===== config.mk =====
export PLATFORM = asap7
export DESIGN_NAME = wb_arbiter
export DESIGN_NICKNAME = d
export VERILOG_FILES = /design/src/rtl/wb_arbiter_pkg.sv /design/src/rtl/wb_fifo.sv /design/src/rtl/wb_arbiter.sv
export SDC_FILE = /design/constraint.sdc
export NUM_CORES = 1
export LEC_CHECK = 0
export BUFFER_PORTS_ARGS = -buffer_cell BUFx2_ASAP7_75t_R
export CAP_MARGIN = 20
export CORE_UTILIZATION = 55
export CORNER = TC
export DETAILED_ROUTE_END_ITERATION = 16
export PLACE_DENSITY = 0.8
export SLEW_MARGIN = 25
export SYNTH_ARGS = -nofsm -noshare
export SYNTH_HDL_FRONTEND = slang
export SYNTH_HIERARCHICAL = 1
export SYNTH_MINIMUM_KEEP_SIZE = 0
export SYNTH_SLANG_ARGS = --single-unit

===== constraint.sdc =====
# times in ps, capacitances in fF
create_clock -name CLK -period 710 [get_ports CLK]
set_clock_uncertainty 15 [all_clocks]
set_input_delay 142 -clock CLK [delete_from_list [all_inputs] [get_ports CLK]]
set_output_delay 142 -clock CLK [all_outputs]
set_load 1 [all_outputs]

===== src/rtl/wb_arbiter_pkg.sv =====
// Shared types for the write-back arbiter slice.
// Entry bundle, source encoding and default widths.
package wb_arbiter_pkg;

  localparam int WB_ROBINDEX = 6;
  localparam int WB_PREG_W   = 6;
  localparam int WB_DEPTH    = 4;

  typedef enum logic {
    SRC_ALU = 1'b0,
    SRC_MEM = 1'b1
  } src_e;

  typedef struct packed {
    logic [WB_ROBINDEX-1:0] rob;
    logic [WB_PREG_W-1:0]   preg;
    logic [31:0]            data;
    logic                   regwrite;
  } wb_entry_t;

endpackage


===== src/rtl/wb_fifo.sv =====
// Per-source result FIFO for the write-back arbiter.
// Pointers carry one extra bit so the count reaches DEPTH.
module wb_fifo
  import wb_arbiter_pkg::*;
#(
  parameter int DEPTH = WB_DEPTH,
  localparam int AW = $clog2(DEPTH),
  localparam int CW = AW + 1
) (
  input  logic          CLK,
  input  logic          RESET,
  input  logic          push_i,
  input  logic          pop_i,
  input  wb_entry_t     wdata_i,
  output wb_entry_t     rdata_o,
  output logic          empty_o,
  output logic [CW-1:0] count_o
);

  localparam logic [CW-1:0] FULLC = CW'(DEPTH);

  wb_entry_t mem_q [DEPTH];

  logic [CW-1:0] wr_q, wr_d;
  logic [CW-1:0] rd_q, rd_d;
  logic          full;
  logic          do_push;
  logic          do_pop;

  assign count_o = wr_q - rd_q;
  assign empty_o = (wr_q == rd_q);
  assign full    = (count_o == FULLC);
  assign do_push = push_i && !full;
  assign do_pop  = pop_i && !empty_o;

  always_comb begin
    wr_d = wr_q + CW'(do_push);
    rd_d = rd_q + CW'(do_pop);
  end

  always_ff @(posedge CLK or negedge RESET) begin
    if (!RESET) begin
      wr_q <= '0;
      rd_q <= '0;
    end else begin
      wr_q <= wr_d;
      rd_q <= rd_d;
    end
  end

  always_ff @(posedge CLK) begin
    if (do_push) mem_q[wr_q[AW-1:0]] <= wdata_i;
  end

  assign rdata_o = mem_q[rd_q[AW-1:0]];

endmodule


===== src/rtl/wb_arbiter.sv =====
// Write-back arbiter: ALU/MEM result FIFOs into one RF write + ROB pulse.
// Define WB_BYPASS_EN for 1-edge latency when both FIFOs are empty.
module wb_arbiter
  import wb_arbiter_pkg::*;
#(
  parameter int DEPTH    = WB_DEPTH,
  parameter int ROBINDEX = WB_ROBINDEX,
  parameter int PREG_W   = WB_PREG_W
) (
  input  logic                CLK,
  input  logic                RESET,
  input  logic                FREEZE,
  input  logic                ALU_valid,
  output logic                ALU_ready,
  input  logic [ROBINDEX-1:0] ALU_rob,
  input  logic [PREG_W-1:0]   ALU_preg,
  input  logic [31:0]         ALU_data,
  input  logic                ALU_regwrite,
  input  logic                MEM_valid,
  output logic                MEM_ready,
  input  logic [ROBINDEX-1:0] MEM_rob,
  input  logic [PREG_W-1:0]   MEM_preg,
  input  logic [31:0]         MEM_data,
  input  logic                MEM_regwrite,
  output logic                write_register_flag,
  output logic [PREG_W-1:0]   write_register_index,
  output logic [31:0]         write_register_data,
  output logic                ROB_complete,
  output logic [ROBINDEX-1:0] ROB_complete_idx
);

  localparam int CW = $clog2(DEPTH) + 1;
  localparam logic [CW-1:0] FULLC = CW'(DEPTH);

  wb_entry_t alu_in, mem_in;
  wb_entry_t alu_head, mem_head;
  wb_entry_t sel;

  logic [CW-1:0] alu_cnt, mem_cnt;
  logic alu_empty, mem_empty;
  logic alu_acc, mem_acc;
  logic gnt_alu, gnt_mem;
  logic byp_alu, byp_mem;
  logic sel_any;

  src_e last_q, last_d;

  logic                   flag_q, flag_d;
  logic                   cmp_q, cmp_d;
  logic [WB_ROBINDEX-1:0] idx_q, idx_d;
  logic [WB_PREG_W-1:0]   preg_q, preg_d;
  logic [31:0]            data_q, data_d;

  assign alu_in = '{
    rob:      WB_ROBINDEX'(ALU_rob),
    preg:     WB_PREG_W'(ALU_preg),
    data:     ALU_data,
    regwrite: ALU_regwrite
  };

  assign mem_in = '{
    rob:      WB_ROBINDEX'(MEM_rob),
    preg:     WB_PREG_W'(MEM_preg),
    data:     MEM_data,
    regwrite: MEM_regwrite
  };

  assign ALU_ready = RESET && !FREEZE && (alu_cnt < FULLC);
  assign MEM_ready = RESET && !FREEZE && (mem_cnt < FULLC);
  assign alu_acc   = ALU_valid && ALU_ready;
  assign mem_acc   = MEM_valid && MEM_ready;

  wb_fifo #(.DEPTH(DEPTH)) u_alu_fifo (
    .CLK     (CLK),
    .RESET   (RESET),
    .push_i  (alu_acc && !byp_alu),
    .pop_i   (gnt_alu),
    .wdata_i (alu_in),
    .rdata_o (alu_head),
    .empty_o (alu_empty),
    .count_o (alu_cnt)
  );

  wb_fifo #(.DEPTH(DEPTH)) u_mem_fifo (
    .CLK     (CLK),
    .RESET   (RESET),
    .push_i  (mem_acc && !byp_mem),
    .pop_i   (gnt_mem),
    .wdata_i (mem_in),
    .rdata_o (mem_head),
    .empty_o (mem_empty),
    .count_o (mem_cnt)
  );

  // Grant the FIFO heads; a frozen cycle grants nothing.
  always_comb begin
    gnt_alu = 1'b0;
    gnt_mem = 1'b0;
    byp_alu = 1'b0;
    byp_mem = 1'b0;
    if (!FREEZE) begin
      if (!alu_empty && !mem_empty) begin
        if (last_q == SRC_MEM) gnt_alu = 1'b1;
        else                   gnt_mem = 1'b1;
      end else if (!alu_empty) begin
        gnt_alu = 1'b1;
      end else if (!mem_empty) begin
        gnt_mem = 1'b1;
      end else begin
`ifdef WB_BYPASS_EN
        if (alu_acc && (!mem_acc || last_q == SRC_MEM)) begin
          byp_alu = 1'b1;
        end else if (mem_acc) begin
          byp_mem = 1'b1;
        end
`endif
      end
    end
  end

  always_comb begin
    sel = alu_in;
    unique case (1'b1)
      gnt_alu: sel = alu_head;
      gnt_mem: sel = mem_head;
      byp_mem: sel = mem_in;
      default: sel = alu_in;
    endcase
  end

  assign sel_any = gnt_alu | gnt_mem | byp_alu | byp_mem;

  always_comb begin
    last_d = last_q;
    flag_d = 1'b0;
    cmp_d  = 1'b0;
    idx_d  = idx_q;
    preg_d = preg_q;
    data_d = data_q;
    if (sel_any) begin
      last_d = (gnt_alu || byp_alu) ? SRC_ALU : SRC_MEM;
      cmp_d  = 1'b1;
      flag_d = sel.regwrite;
      idx_d  = sel.rob;
      preg_d = sel.preg;
      data_d = sel.data;
    end
  end

  always_ff @(posedge CLK or negedge RESET) begin
    if (!RESET) begin
      last_q <= SRC_MEM;
      flag_q <= 1'b0;
      cmp_q  <= 1'b0;
      idx_q  <= '0;
      preg_q <= '0;
      data_q <= '0;
    end else begin
      last_q <= last_d;
      flag_q <= flag_d;
      cmp_q  <= cmp_d;
      idx_q  <= idx_d;
      preg_q <= preg_d;
      data_q <= data_d;
    end
  end

  assign write_register_flag  = flag_q;
  assign write_register_index = PREG_W'(preg_q);
  assign write_register_data  = data_q;
  assign ROB_complete         = cmp_q;
  assign ROB_complete_idx     = ROBINDEX'(idx_q);

endmodule

===== asap7_excerpts/config.mk =====
# Some lines of asap7/config.mk
# A value set with ?= is a default, which the design's own settings replace.
export DONT_USE_CELLS          = *x1p*_ASAP7* *xp*_ASAP7*
export DONT_USE_CELLS          += SDF* ICG*
export PLACE_DENSITY ?= 0.60
export MIN_ROUTING_LAYER       ?= M2
export MIN_CLK_ROUTING_LAYER   ?= M4
export MAX_ROUTING_LAYER       ?= M7

===== asap7_excerpts/tech.lef =====
# Some lines of asap7/lef/asap7_tech_1x_201209.lef
LAYER M1
  TYPE ROUTING ;
  DIRECTION VERTICAL ;
  PITCH 0.036 ;
  WIDTH 0.018 ;
END M1
LAYER M2
  TYPE ROUTING ;
  DIRECTION HORIZONTAL ;
  WIDTH 0.018 ;
  PITCH 0.045 0.036 ;
END M2
LAYER M3
  TYPE ROUTING ;
  DIRECTION VERTICAL ;
  PITCH 0.036 ;
  WIDTH 0.018 ;
END M3
LAYER M4
  TYPE ROUTING ;
  DIRECTION HORIZONTAL ;
  PITCH 0.048 ;
  WIDTH 0.024 ;
END M4
LAYER M5
  TYPE ROUTING ;
  DIRECTION VERTICAL ;
  PITCH 0.048 ;
  WIDTH 0.024 ;
END M5
LAYER M6
  TYPE ROUTING ;
  DIRECTION HORIZONTAL ;
  PITCH 0.064 ;
  WIDTH 0.032 ;
END M6
LAYER M7
  TYPE ROUTING ;
  DIRECTION VERTICAL ;
  PITCH 0.064 ;
  WIDTH 0.032 ;
  TYPE ROUTING ;
  DIRECTION VERTICAL ;
END M7
# Some lines of asap7/lef/asap7sc7p5t_28_R_1x_220121a.lef
SITE asap7sc7p5t
  CLASS CORE ;
  SIZE 0.054 BY 0.270 ;
END asap7sc7p5t

===== asap7_excerpts/setRC.tcl =====
# Some lines of asap7/setRC.tcl
# kohm/um and fF/um, for estimates until the routed wires are extracted.
set_layer_rc -layer M2 -resistance 4.62311E-02 -capacitance 1.84542E-01
set_layer_rc -layer M3 -resistance 3.63251E-02 -capacitance 1.53955E-01
set_layer_rc -layer M4 -resistance 2.03083E-02 -capacitance 1.89434E-01
set_layer_rc -layer M5 -resistance 1.93005E-02 -capacitance 1.71593E-01
set_layer_rc -layer M6 -resistance 1.18619E-02 -capacitance 1.76146E-01
set_layer_rc -layer M7 -resistance 1.25311E-02 -capacitance 1.47030E-01
set_wire_rc -signal -resistance 3.23151E-02 -capacitance 1.73323E-01
set_wire_rc -clock -resistance 5.13971E-02 -capacitance 1.44549E-01

===== asap7_excerpts/cells.lib =====
/* Parts of the Liberty data used for synthesis and timing (excerpt, values as in the source). It
   holds, for a selection of cell families, the type with the most instances after synthesis of the
   first run. It also covers part of the worst setup path after synthesis of the first run. Delay
   tables are given for some arcs of that path, cut to the rows and columns near its slews and
   loads. Of an arc's conditions, only those that set its delay on the path are kept. All files have
   the units and conditions of the first. Everything else is left out. */
/* asap7/lib/NLDM/asap7sc7p5t_AO_RVT_TT_nldm_211120.lib.gz */
library (asap7sc7p5t_AO_RVT_TT_nldm_211120) {
  delay_model : table_lookup;
  capacitive_load_unit (1,ff);
  leakage_power_unit : "1pW";
  time_unit : "1ps";
  voltage_unit : "1V";
  nom_temperature : 25;
  nom_voltage : 0.7;
  operating_conditions (PVT_0P7V_25C) {
    process : 1;
    temperature : 25;
    voltage : 0.7;
  }
  cell (AO21x1_ASAP7_75t_R) {
    area : 0.08748;
    leakage_power () {
      value : 121.333;
    }
    pin (Y) {
      direction : output;
      function : "(A1 * A2) + (B)";
    }
    pin (A1) {
      direction : input;
      capacitance : 0.556025;
    }
    pin (A2) {
      direction : input;
      capacitance : 0.57002;
    }
    pin (B) {
      direction : input;
      capacitance : 0.570737;
    }
  }
}
/* asap7/lib/NLDM/asap7sc7p5t_INVBUF_RVT_TT_nldm_220122.lib.gz */
library (asap7sc7p5t_INVBUF_RVT_TT_nldm_211120) {
  lu_table_template (delay_template_7x7_x1) {
    variable_1 : input_net_transition;
    variable_2 : total_output_net_capacitance;
  }
  cell (BUFx2_ASAP7_75t_R) {
    area : 0.0729;
    pin (Y) {
      direction : output;
      function : "A";
      timing () {
        related_pin : "A";
        timing_sense : positive_unate;
        timing_type : combinational;
        cell_rise (delay_template_7x7_x1) {
          index_1 ("10, 20, 40, 80");
          index_2 ("2.88, 5.76, 11.52, 23.04");
          values ( \
            "22.2233, 28.3809, 39.8884, 62.7182", \
            "25.515, 31.5351, 43.0399, 65.9169", \
            "31.04, 37.1229, 48.6769, 71.4952", \
            "38.488, 44.615, 56.2311, 79.1033" \
          );
        }
      }
    }
    pin (A) {
      direction : input;
      capacitance : 0.534279;
    }
  }
  cell (INVx1_ASAP7_75t_R) {
    area : 0.04374;
    leakage_power () {
      value : 51.1588;
    }
    pin (Y) {
      direction : output;
      function : "!A";
      timing () {
        related_pin : "A";
        timing_sense : negative_unate;
        timing_type : combinational;
        cell_rise (delay_template_7x7_x1) {
          index_1 ("5, 10, 20, 40");
          index_2 ("0.72, 1.44");
          values ( \
            "6.90715, 9.84125", \
            "8.69936, 11.6159", \
            "11.5932, 15.2686", \
            "15.6899, 20.6986" \
          );
        }
      }
    }
    pin (A) {
      direction : input;
      capacitance : 0.619928;
    }
  }
}
/* asap7/lib/NLDM/asap7sc7p5t_OA_RVT_TT_nldm_211120.lib.gz */
library (asap7sc7p5t_OA_RVT_TT_nldm_211120) {
  cell (OA211x2_ASAP7_75t_R) {
    area : 0.11664;
    leakage_power () {
      value : 158.446;
    }
    pin (Y) {
      direction : output;
      function : "(A1 * B * C) + (A2 * B * C)";
    }
    pin (A1) {
      direction : input;
      capacitance : 0.488092;
    }
    pin (A2) {
      direction : input;
      capacitance : 0.516908;
    }
    pin (B) {
      direction : input;
      capacitance : 0.393812;
    }
    pin (C) {
      direction : input;
      capacitance : 0.404454;
    }
  }
}
/* asap7/lib/NLDM/asap7sc7p5t_SEQ_RVT_TT_nldm_220123.lib */
library (asap7sc7p5t_SEQ_RVT_TT_nldm_220123) {
  lu_table_template (delay_template_7x7) {
    variable_1 : input_net_transition;
    variable_2 : total_output_net_capacitance;
  }
  cell (DFFASRHQNx1_ASAP7_75t_R) {
    area : 0.37908;
    pin (QN) {
      direction : output;
      function : "IQN";
      timing () {
        related_pin : "CLK";
        timing_sense : non_unate;
        timing_type : rising_edge;
        cell_rise (delay_template_7x7) {
          index_1 ("5, 10");
          index_2 ("0.72, 1.44, 2.88, 5.76");
          values ( \
            "51.286, 56.4726, 65.0016, 79.1087", \
            "53.0107, 58.1956, 66.7304, 80.8384" \
          );
        }
      }
    }
    pin (CLK) {
      direction : input;
      capacitance : 0.462899;
    }
    pin (D) {
      direction : input;
      capacitance : 0.561679;
    }
    pin (RESETN) {
      direction : input;
      capacitance : 0.73979;
    }
    pin (SETN) {
      direction : input;
      capacitance : 1.07945;
    }
    ff (IQN,IQNN) {
      clear : "!SETN";
      clocked_on : "CLK";
      next_state : "!D";
      preset : "!RESETN";
    }
  }
  cell (DFFHQNx1_ASAP7_75t_R) {
    area : 0.2916;
    leakage_power () {
      value : 229.737;
    }
    pin (QN) {
      direction : output;
      function : "IQN";
    }
    pin (CLK) {
      direction : input;
      capacitance : 0.474736;
    }
    pin (D) {
      direction : input;
      capacitance : 0.558822;
    }
    ff (IQN,IQNN) {
      clocked_on : "CLK";
      next_state : "!D";
    }
  }
}
/* asap7/lib/NLDM/asap7sc7p5t_SIMPLE_RVT_TT_nldm_211120.lib.gz */
library (asap7sc7p5t_SIMPLE_RVT_TT_nldm_211120) {
  lu_table_template (delay_template_7x7_x1) {
    variable_1 : input_net_transition;
    variable_2 : total_output_net_capacitance;
  }
  cell (FAx1_ASAP7_75t_R) {
    area : 0.20412;
    pin (CON) {
      direction : output;
      function : "(!A * !B) + (!A * !CI) + (!B * !CI)";
      timing () {
        related_pin : "CI";
        timing_sense : negative_unate;
        timing_type : combinational;
        when : "(A * !B)";
        cell_fall (delay_template_7x7_x1) {
          index_1 ("10, 20, 40");
          index_2 ("0.72, 1.44, 2.88");
          values ( \
            "15.781, 20.0678, 28.4641", \
            "18.8853, 23.1991, 31.6901", \
            "24.4416, 29.6789, 38.1638" \
          );
        }
      }
    }
    pin (SN) {
      direction : output;
      function : "(A * B * !CI) + (A * !B * CI) + (!A * B * CI) + (!A * !B * !CI)";
    }
    pin (A) {
      direction : input;
      capacitance : 1.82696;
    }
    pin (B) {
      direction : input;
      capacitance : 1.99671;
    }
    pin (CI) {
      direction : input;
      capacitance : 1.49446;
    }
  }
}

-- Use of the excerpt's cells after synthesis of the first run
- cells by type (cell type ; number ; total area (um^2)):
    OA211x2 ; 496 ; 57.853
    INVx1 ; 427 ; 18.677
    DFFHQNx1 ; 360 ; 104.976
    AO21x1 ; 330 ; 28.868
    BUFx2 ; 171 ; 12.466
    DFFASRHQNx1 ; 59 ; 22.366
    FAx1 ; 2 ; 0.408
    other types (23) ; 661 ; 71.821
    total ; 2506 ; 317.436

-- Worst setup path after synthesis of the first run, arc by arc
No wires, ideal clock.
- path kind: register -> register
- launch clock arrival: 0.0 ps
- arc by arc (cell type ; timing arc ; edges ; input transition (ps) ; output load (fF) ; arc delay (ps) ; output arrival (ps)):
    DFFASRHQNx1 ; CLK->QN ; rise->rise ; 0.0 ; 2.01 ; 58.1 ; 58.1
    BUFx2 ; A->Y ; rise->rise ; 31.5 ; 5.88 ; 35.0 ; 93.1
    INVx1 ; A->Y ; rise->fall ; 29.7 ; 2.69 ; 20.6 ; 113.7
    NAND2x1 ; B->Y ; fall->rise ; 24.2 ; 1.49 ; 18.2 ; 132.0
    FAx1 ; CI->CON ; rise->fall ; 29.3 ; 0.92 ; 22.8 ; 154.7
    XOR2x2 ; A->Y ; fall->rise ; 30.8 ; 8.53 ; 55.9 ; 210.6
    BUFx2 ; A->Y ; rise->rise ; 42.8 ; 4.97 ; 36.0 ; 246.6
    INVx1 ; A->Y ; rise->fall ; 26.2 ; 0.62 ; 10.6 ; 257.2
    INVx1 ; A->Y ; fall->rise ; 11.0 ; 0.55 ; 8.3 ; 265.4
    AND3x1 ; C->Y ; rise->rise ; 8.7 ; 1.53 ; 28.2 ; 293.6
    AND2x2 ; B->Y ; rise->rise ; 19.6 ; 3.19 ; 28.2 ; 321.8
    AND3x1 ; B->Y ; rise->rise ; 19.3 ; 0.53 ; 25.2 ; 347.1
    BUFx2 ; A->Y ; rise->rise ; 11.9 ; 5.35 ; 28.1 ; 375.2
    OAI21x1 ; B->Y ; rise->fall ; 27.2 ; 8.62 ; 38.2 ; 413.4
    XOR2x2 ; B->Y ; fall->rise ; 60.9 ; 0.56 ; 45.7 ; 459.1
- arrival: 459.1 ps
- required time: 675.7 ps
- slack: 216.6 ps

==> results of run 1 <==
## power groups by stage
stage	Combinational, mW	Sequential (mW)	Clock (mW)
global route	2.16	1.41	0.549
finish	2.08	1.41	0.531
CTS	2.01	1.40	0.531
global placement	1.97	1.42	0
detailed placement	2.00	1.42	0
floorplan	2.08	1.40	0
## cells in the final DEF, fill, tap and decap left out
master       count
AND2x2           3
AND3x1          60
AND4x1           2
AO21x1         329
AO21x2         215
AO32x1           1
AOI21x1          2
BUFx10           4
BUFx16f         22
BUFx2          143
BUFx24           5
BUFx3           30
BUFx4f           3
BUFx6f           1
BUFx8            5
DFFASRHQNx1     59
DFFHQNx1       360
FAx1             2
INVx1          422
INVx11           1
INVx2            2
INVx3            4
INVx4            1
INVx5            1
NAND2x1        136
NAND2x2          2
NAND3x1          2
NOR2x1          90
NOR2x2           2
OA211x2        496
OA21x2           3
OA31x2          44
OAI21x1          8
OR2x2            1
TIEHIx1         59
XNOR2x1          2
XNOR2x2         10
XOR2x2           4
## registers in the layout (all words and copies together) (netlist names)
name / cells
ROB_complete: 1
ROB_complete_idx: 6
last_q: 1
u_alu_fifo/mem_q: 180
u_alu_fifo/rd_q: 3
u_alu_fifo/wr_q: 3
u_mem_fifo/mem_q: 180
u_mem_fifo/rd_q: 3
u_mem_fifo/wr_q: 3
write_register_data: 32
write_register_flag: 1
write_register_index: 6
## worst paths after layout
path | start | endpoint | slack, ps | cells past startpoint
worst max-delay path | u_mem_fifo/wr_q[0] | u_mem_fifo/mem_q[2][25] | 119 | 7
worst min-delay path | RESET | u_mem_fifo/rd_q[2] | 37 | 1
worst max register to register | u_mem_fifo/wr_q[0] | u_mem_fifo/mem_q[2][25] | 119 | 7
worst min register to register | u_alu_fifo/mem_q[3][21] | u_alu_fifo/mem_q[3][21] | 50 | 2
max in group asynchronous | RESET | last_q | 532 | 2
min in group CLK | u_alu_fifo/mem_q[3][21] | u_alu_fifo/mem_q[3][21] | 50 | 2
## metal layers
layer / wire (um) / share of wire
M6: 0 / 0
M3: 3300 / 0.48
M2: 2610 / 0.38
M4: 789 / 0.12
M5: 152 / 0.022
M7: 0 / 0
## through the flow
step                      power (mW)  utilization  setup WS (ps)  hold slack [ps]  instance area (um^2)
after floorplan                 3.49            -            217             48.3                   320
after global placement          3.39        0.556            155             49.7                   317
after detailed placement        3.42        0.556            151             50.0                   317
after CTS                       3.94        0.573            147             34.3                   327
after global routing            4.12        0.576            125             32.9                   328
final                           4.02        0.576            119             36.8                   328
## critical path: stages, from the launching register on
cell and delay (ps):
DFFASRHQNx1 82, NAND2x1 29, FAx1 24, XOR2x2 37, BUFx10 34, OAI21x1 159, BUFx3 76, AO21x2 35
## area by class of cell
class / count / area [um^2]
tie: 59 / 2.58
multi-input combinational: 1414 / 149
inverter: 423 / 18.5
clock buffer: 33 / 9.23
sequential: 419 / 127
timing repair buffer: 180 / 15.3
tap: 176 / 5.13
clock inverter: 8 / 0.729
fill: 2826 / 242
==> reports/results.ini, run 1 <==
[outcome]
status=finished with violations
violations=slew limit

[grt]
grt_pass1_vias=20003
grt_max_degree=187
grt_overflow=0
grtUsagem2=0.290
globalRoutem3Util=0.235
grt_most_used_layer=M2
grtUsageTotal=0.117
grt_pass1_wl_um=10500
grtUsagem4=0.0265

[power]
power.density_mw_per_mm2=12300
peakVddDrop_v=0.0101
switching_share=0.414
power.switching_mw=1.67
pwr-share-clk=0.132
p_leak_nw=296
comb_power_share=0.518
p_int_mw=2.36
seqPwrFrac=0.350

[clock_network]
holdBufCountCts=0
clkTransAtPathRegs_ps=18
insertion_delay_ps=93
clockRootBuffer=BUFx8
cts_setup_buffers=0
cts_resized=0
cts_made_buffers=23
cts.sinks=419
cts_tree=built
ctsHtreeMaxLevel=1
clock_path_buffers=3

[placement]
place_inst=2667
routabilityCongestion=0.603
place_hpwl_um=4070
portBuffers=142

[cells_and_area]
antenna-diode-count=0
layout-drive-gt1-share=0.395
area_delta_synth_final_pct=3.40
fin_nets=2617
fin_cells=2712

[timing]
setup_viol=0
final_max_slew_viol_count=40
worstMarginPinSlew_ps=332
finalHoldViolations=0
fin_crit_sh=0.833
fin_setup_tns_ps=0
max_freq_mhz=1690
slew-limit-headroom=-0.0367
rsz0062_at_grt=no
fin_crit_ps=591

[job]
maxCapViolations=0

[route]
wl_per_cell_um=2.53
ant_nets=0
first_iter_violations=861
via_per_inst=8.35
dr_total_vias=22656
routed_wl_um=6850
drt_first_pass_iters=4
drc=0

[die]
rows=88
dieArea_um2=677
die_width_um=26.0
ioPinCount=143
die_height_um=26.0
start_util=0.557
core_area_um2=570

[worst_setup_path]
start_kind=flip-flop
end_kind=flip-flop
crit_required_ps=772
arrival_ps=653
critPathKind=reg -> reg
path_max_fanout=186

[synth]
yosysWarnings=34
synth_area_um2=317
avgSynthCellArea_um2=0.127
syn_inst=2502

[worst_hold_path]
hp-class=in -> async

Note: power is estimated with default switching activity, not from simulation.
==> inputs of run 2 (changes only) <==
- ABC_AREA: unset -> 1
- clock period: 710 -> 550 ps (I/O delays scaled with it)
==> run 2 against run 1 <==
Compared with the run above:
- the run still ends with slew limit unresolved
- combinational power rose by 41%
- sequential power is 34% higher
- sequential share of layout area decreased by 4.9 points
- non-clock buffer count rose by 15
- total power is 37% higher
- maximum frequency rose by 16%
- die area increased by 13%
- count of clock-buffer cells in the layout grew 6
- cell area rose by 15%
- global-route usage is 0.72 points lower
- largest cell class unchanged
- largest power group unchanged
- highest routed layer unchanged
==> reports/results.ini, run 2 <==
[outcome]
status=finished with violations
violations=slew limit

[synth]
avgSynthCellArea_um2=0.136  ; +7.3%
synth_area_um2=362  ; +14%
syn_inst=2659  ; +6.3%
yosysWarnings=34  ; unchanged

[route]
dr_total_vias=22276  ; -1.7%
drc=0  ; unchanged
wl_m4_um=590  ; -25%
drt-m2-wl_um=2820  ; +8.1%
wl_m3_um=3520  ; +6.7%
wl_per_cell_um=2.37  ; -6.1%
via_per_inst=7.49  ; -10%
routed_wl_um=7060  ; +3.1%
ant_nets=0  ; unchanged
drt_first_pass_iters=5  ; +1
first_iter_violations=566  ; -34%

[grt]
grt_most_used_layer=M2
grt_pass1_vias=21044  ; +5.2%
grt_pass1_wl_um=11100  ; +5.7%
globalRoutem3Util=0.228  ; -0.00721
grtUsagem4=0.0203  ; -0.00617
grtUsagem2=0.270  ; -0.0194
grtUsageTotal=0.110  ; -0.00718
grt_max_degree=137  ; -27%
grt_overflow=0  ; unchanged

[timing]
worstMarginPinSlew_ps=474  ; +142 ps
finalHoldViolations=0  ; unchanged
max_freq_mhz=1960  ; +16%
setup_viol=0  ; unchanged
slew-limit-headroom=-0.481  ; -0.444
fin_setup_tns_ps=0  ; unchanged
fin_crit_ps=511  ; -80.2 ps
rsz0062_at_grt=no
fin_crit_sh=0.929  ; +0.0964
worst_slack_ps=39.1  ; -79.8 ps
final_max_slew_viol_count=95  ; +140%

[clock_network]
clkTransAtPathRegs_ps=18  ; about the same
clock_path_buffers=3  ; unchanged
ctsHtreeMaxLevel=1  ; unchanged
cts_made_buffers=23  ; unchanged
insertion_delay_ps=95  ; +2 ps
cts_tree=built
clockRootBuffer=BUFx8
cts.sinks=419  ; unchanged
cts_resized=0  ; unchanged

[die]
core_area_um2=650  ; +14%
start_util=0.557  ; about the same
die_height_um=27.6  ; +6.3%
rows=94  ; +6.8%
die_width_um=27.6  ; +6.3%
ioPinCount=143  ; unchanged
dieArea_um2=764  ; +13%

[worst_setup_path]
start_kind=flip-flop
path_max_fanout=60  ; -68%
critPathKind=reg -> reg
crit_required_ps=608  ; -164 ps
slowest_delay_ps=67  ; -91 ps
crit_slowest_cell=DFFASRHQNx1
arrival_ps=569  ; -84 ps
end_kind=flip-flop
crit_chain=INVx2 > NAND2x1 > FAx1 > INVx1 > NAND2x2 > NAND2x2 > INVx1 > AND3x1 > AND2x2 > INVx1 > AOI21x1 > NAND2x2 > BUFx6f > NOR2x1 > AOI21x1

[power]
power.density_mw_per_mm2=14600  ; +19%
p_leak_nw=278  ; -5.8%
peakVddDrop_v=0.00932  ; -7.7%
report.power.total_mw=5.49  ; +37%

[placement]
routabilityCongestion=0.541  ; -10%
preCtsSetupSlack_ps=65.5  ; -85.1 ps
place_hpwl_um=4570  ; +12%
portBuffers=142  ; unchanged

[cells_and_area]
fin_nets=2821  ; +7.8%
mostFrequentLayoutCells=385 x NAND2x1, 373 x NAND3x1, 360 x AO21x1, 360 x DFFHQNx1, 336 x INVx1
antenna-diode-count=0  ; unchanged
area_delta_synth_final_pct=3.89
layout-drive-gt1-share=0.123  ; -0.272
final_common_cell=NAND2x1
nFillCells=3244  ; +15%

[worst_hold_path]
hp-class=in -> async

[job]
maxCapViolations=0  ; unchanged

-- run 2: where the power goes --
part / internal [mW] / switching [mW] / total, mW
clock network: 0.356 / 0.314 / 0.669
logic: 1.07 / 1.87 / 2.94
registers: 1.65 / 0.233 / 1.89
-- run 2: what timing repair did --
action | CTS | global route
hold buffers | 0 | 1
hold endpoints to repair | 0 | 4
setup buffers | 0 | 0
endpoints found under the setup margin | 0 | 0
-- run 2: routing by layer --
metal | share of wire | vias to the layer above
M2 | 0.40 | 12461
M3 | 0.50 | 1078
M6 | 0 | 0
M7 | 0 | -
M1 | - | 8606
M5 | 0.018 | 0
M4 | 0.084 | 131
-- run 2: through the flow --
stage | instances | cell area (um^2) | util | hold slack, ps
3_5_place_dp | 2932 | 365 | 0.562 | 37.2
3_3_place_gp | 2929 | 365 | 0.561 | 36.5
4_1_cts | 2973 | 375 | 0.577 | 1.82
2_1_floorplan | 2715 | 364 | - | 35.5
5_1_grt | 2976 | 376 | 0.579 | 15.4
6_report | 2976 | 376 | 0.579 | 20.1
-- run 2: path summary, 6_finish.rpt --
kind	start	to	cells after the start	slack, ps
worst min register to register	u_alu_fifo/mem_q[3][43]	u_alu_fifo/mem_q[3][43]	1	37
max in group asynchronous	RESET	last_q	3	373
worst max register to register	u_mem_fifo/rd_q[0]	u_mem_fifo/mem_q[3][14]	15	39
worst max-delay path	u_mem_fifo/rd_q[0]	u_mem_fifo/mem_q[3][14]	15	39
min in group CLK	MEM_rob[0]	u_mem_fifo/mem_q[3][39]	3	28
worst min-delay path	RESET	u_mem_fifo/wr_q[1]	2	20
-- run 2: area by class of cell --
type	instances	area, um^2	area share
Timing Repair Buffer	195	18.3	0.0487
Tap cell	236	6.88	0.0183
Inverter	343	15.2	0.0405
Clock buffer	39	9.42	0.0251
Tie cell	59	2.58	0.00687
Multi-Input combinational cell	1683	196	0.521
Sequential cell	419	127	0.339
Clock inverter	2	0.146	0.000388
-- run 2: critical path, delay by kind of cell (launching register included) --
kind	cells	cell delay, ps
AND/OR/NAND/NOR	7	152
buffers and inverters	5	127
flip-flops	1	67
adder cells (fa/ha/maj)	1	27
AO/OA/AOI/OAI	2	60
==> inputs of run 3 (changes only) <==
- ABC_AREA: 1 -> unset
==> run 3 against run 2 <==
Compared with the run above:
- the run now ends clean
- sequential share of layout area is 4.5 points higher
- maximum frequency grew 8.2%
- via count grew 2.0%
- critical path depth down 8
- final cell count is 8.2% lower
- critical endpoint is now ALU_ready
- largest power group unchanged
==> reports/results.ini, run 3 (same netlist as run 1, synthesis figures left out) <==
[worst_setup_path]
startpoint=u_alu_fifo/wr_q[0]
r2r_start=u_mem_fifo/wr_q[0]
crit_chain=NAND2x1 > FAx1 > XOR2x2 > INVx1 > INVx1 > AND3x1 > BUFx2
slowest_delay_ps=84  ; +16 ps
r2r_slack_ps=93  ; +54 ps
end_kind=primary output
crit_slowest_cell=DFFASRHQNx1
start_kind=flip-flop
critPathKind=reg -> out
cpMostUsedCell=INVx1
reg2reg_depth=11  ; -4
worst_r2r_endpoint=u_mem_fifo/mem_q[2][31]
crit_required_ps=425  ; -183 ps
path_max_fanout=6  ; -90%
arrival_ps=347  ; -222 ps

[cells_and_area]
final_common_cell=OA211x2
mostFrequentLayoutCells=496 x OA211x2, 423 x INVx1, 360 x DFFHQNx1
fin_area_um2=332  ; -12%
area_delta_synth_final_pct=4.67
fin_nets=2639  ; -6.5%
fin_util=0.583  ; +0.00431
nFillCells=2796  ; -14%
antenna-diode-count=0  ; unchanged
fin_cells=2733  ; -8.2%
layout-drive-gt1-share=0.400  ; +0.276

[timing]
fin_setup_tns_ps=0  ; unchanged
final_max_slew_viol_count=0  ; -100%
fin_crit_sh=0.858  ; -0.0708
worstMarginPinSlew_ps=157  ; -316 ps
worst_slack_ps=78.0  ; +38.9 ps
setup_viol=0  ; unchanged
max_freq_mhz=2120  ; +8.2%
rsz0062_at_grt=no
slew-limit-headroom=0.508  ; +0.988
fin_crit_ps=472  ; -38.9 ps
finalHoldViolations=0  ; unchanged
whs_ps=11.0  ; -9.05 ps

[grt]
grtUsagem4=0.0234  ; +0.00314
grt_overflow=0  ; unchanged
globalRoutem3Util=0.238  ; +0.0104
grtUsageTotal=0.117  ; +0.00775
grt_pass1_vias=20415  ; -3.0%
grt_max_degree=187  ; +36%
grt_pass1_wl_um=10500  ; -4.8%
grt_most_used_layer=M2
grtUsagem2=0.292  ; +0.0218

[clock_network]
insertion_delay_ps=97  ; +2 ps
cts_resized=0  ; unchanged
clkTransAtPathRegs_ps=22  ; +5 ps
ctsHtreeMaxLevel=1  ; unchanged
cts_setup_buffers=0  ; unchanged
cts.sinks=419  ; unchanged
clock_path_buffers=3  ; unchanged
clockRootBuffer=BUFx8
cts_made_buffers=23  ; unchanged
cts_tree=built
holdBufCountCts=0  ; unchanged

[route]
wl_per_cell_um=2.52  ; +6.2%
ant_nets=0  ; unchanged
first_iter_violations=916  ; +62%
dr_total_vias=22720  ; +2.0%
drc=0  ; unchanged
routed_wl_um=6880  ; -2.5%
via_per_inst=8.31  ; +11%
drt_first_pass_iters=4  ; -1

[placement]
place_hpwl_um=4130  ; -9.6%
place_inst=2685  ; -8.4%
portBuffers=142  ; unchanged
routabilityCongestion=0.564  ; +4.3%
preCtsSetupSlack_ps=101  ; +35.8 ps
dpl_cell_area_um2=319  ; -13%

[power]
switching_share=0.407  ; -0.0327
seqPwrFrac=0.340  ; -0.003
peakVddDrop_v=0.00816  ; -12%
pwr-share-clk=0.129  ; +0.007
report.power.total_mw=5.30  ; -3.6%
p_int_mw=3.14  ; +2.0%
p_leak_nw=303  ; +8.6%
comb_power_share=0.531  ; -0.004
power.density_mw_per_mm2=15900  ; +9.1%
power.switching_mw=2.15  ; -11%

[die]
start_util=0.557  ; about the same
ioPinCount=143  ; unchanged
die_height_um=26.0  ; -5.9%
dieArea_um2=677  ; -11%
rows=88  ; -6.4%
die_width_um=26.0  ; -5.9%
core_area_um2=570  ; -12%

[worst_hold_path]
hp-class=in -> async

[job]
maxCapViolations=0  ; unchanged

[outcome]
status=finished clean

[run 3: cell types whose count changed in the layout (fill, tap and decap cells not counted), moves of 39 or more]
cell / before / now
AO21x2: 1 / 215
OA31x2: 0 / 44
AOI21x1: 95 / 2
OAI21x1: 270 / 8
AND3x1: 2 / 60
NAND3x1: 373 / 2
NAND2x1: 385 / 136
NAND2x2: 41 / 2
OA211x2: 0 / 496
INVx1: 336 / 423
[run 3: power by group through the flow]
| stage | sequential (mW) | combinational [mW] | clock (mW) |
|---|---|---|---|
| after floorplan | 1.81 | 2.69 | 0 |
| after global placement | 1.83 | 2.57 | 0 |
| after detailed placement | 1.84 | 2.60 | 0 |
| after CTS | 1.80 | 2.62 | 0.683 |
| after global routing | 1.82 | 2.92 | 0.706 |
| final | 1.80 | 2.81 | 0.683 |
[run 3: area by class of cell]
| cell class | count | area (um^2) | share of cell area |
|---|---|---|---|
| Multi-Input combinational cell | 1414 | 149 | 0.449 |
| Sequential cell | 419 | 127 | 0.383 |
| Timing Repair Buffer | 202 | 19.2 | 0.0579 |
| Inverter | 423 | 18.5 | 0.0557 |
| Clock buffer | 34 | 9.33 | 0.0281 |
| Tap cell | 176 | 5.13 | 0.0155 |
| Tie cell | 59 | 2.58 | 0.00777 |
| Clock inverter | 6 | 0.714 | 0.00215 |
[run 3: how the worst max path moves through the flow]
| stage | end | slack [ps] | depth (start not counted) |
|---|---|---|---|
| 5_1_grt | ALU_ready | 64 | 7 |
| 4_1_cts | ALU_ready | 77 | 7 |
| 3_5_place_dp | write_register_index[2] | 101 | 6 |
| 2_1_floorplan | u_alu_fifo/wr_q[2] | 57 | 14 |
| 3_3_place_gp | write_register_data[30] | 107 | 6 |
| 6_report | ALU_ready | 78 | 7 |
[run 3: per-layer routing]
layer | wire length (um) | share of wire
M2 | 2660 | 0.39
M3 | 3340 | 0.49
M4 | 736 | 0.11
M5 | 146 | 0.021
M6 | 0 | 0
M7 | 2 | 0.00029
[run 3: worst max-delay path, delay by kind of cell, from the launching register on]
family / cells / cell delay, ps
flip-flops: 1 / 84
AND/OR/NAND/NOR: 2 / 59
buffers and inverters: 3 / 42
XOR/XNOR: 1 / 41
adder cells (fa/ha/maj): 1 / 24
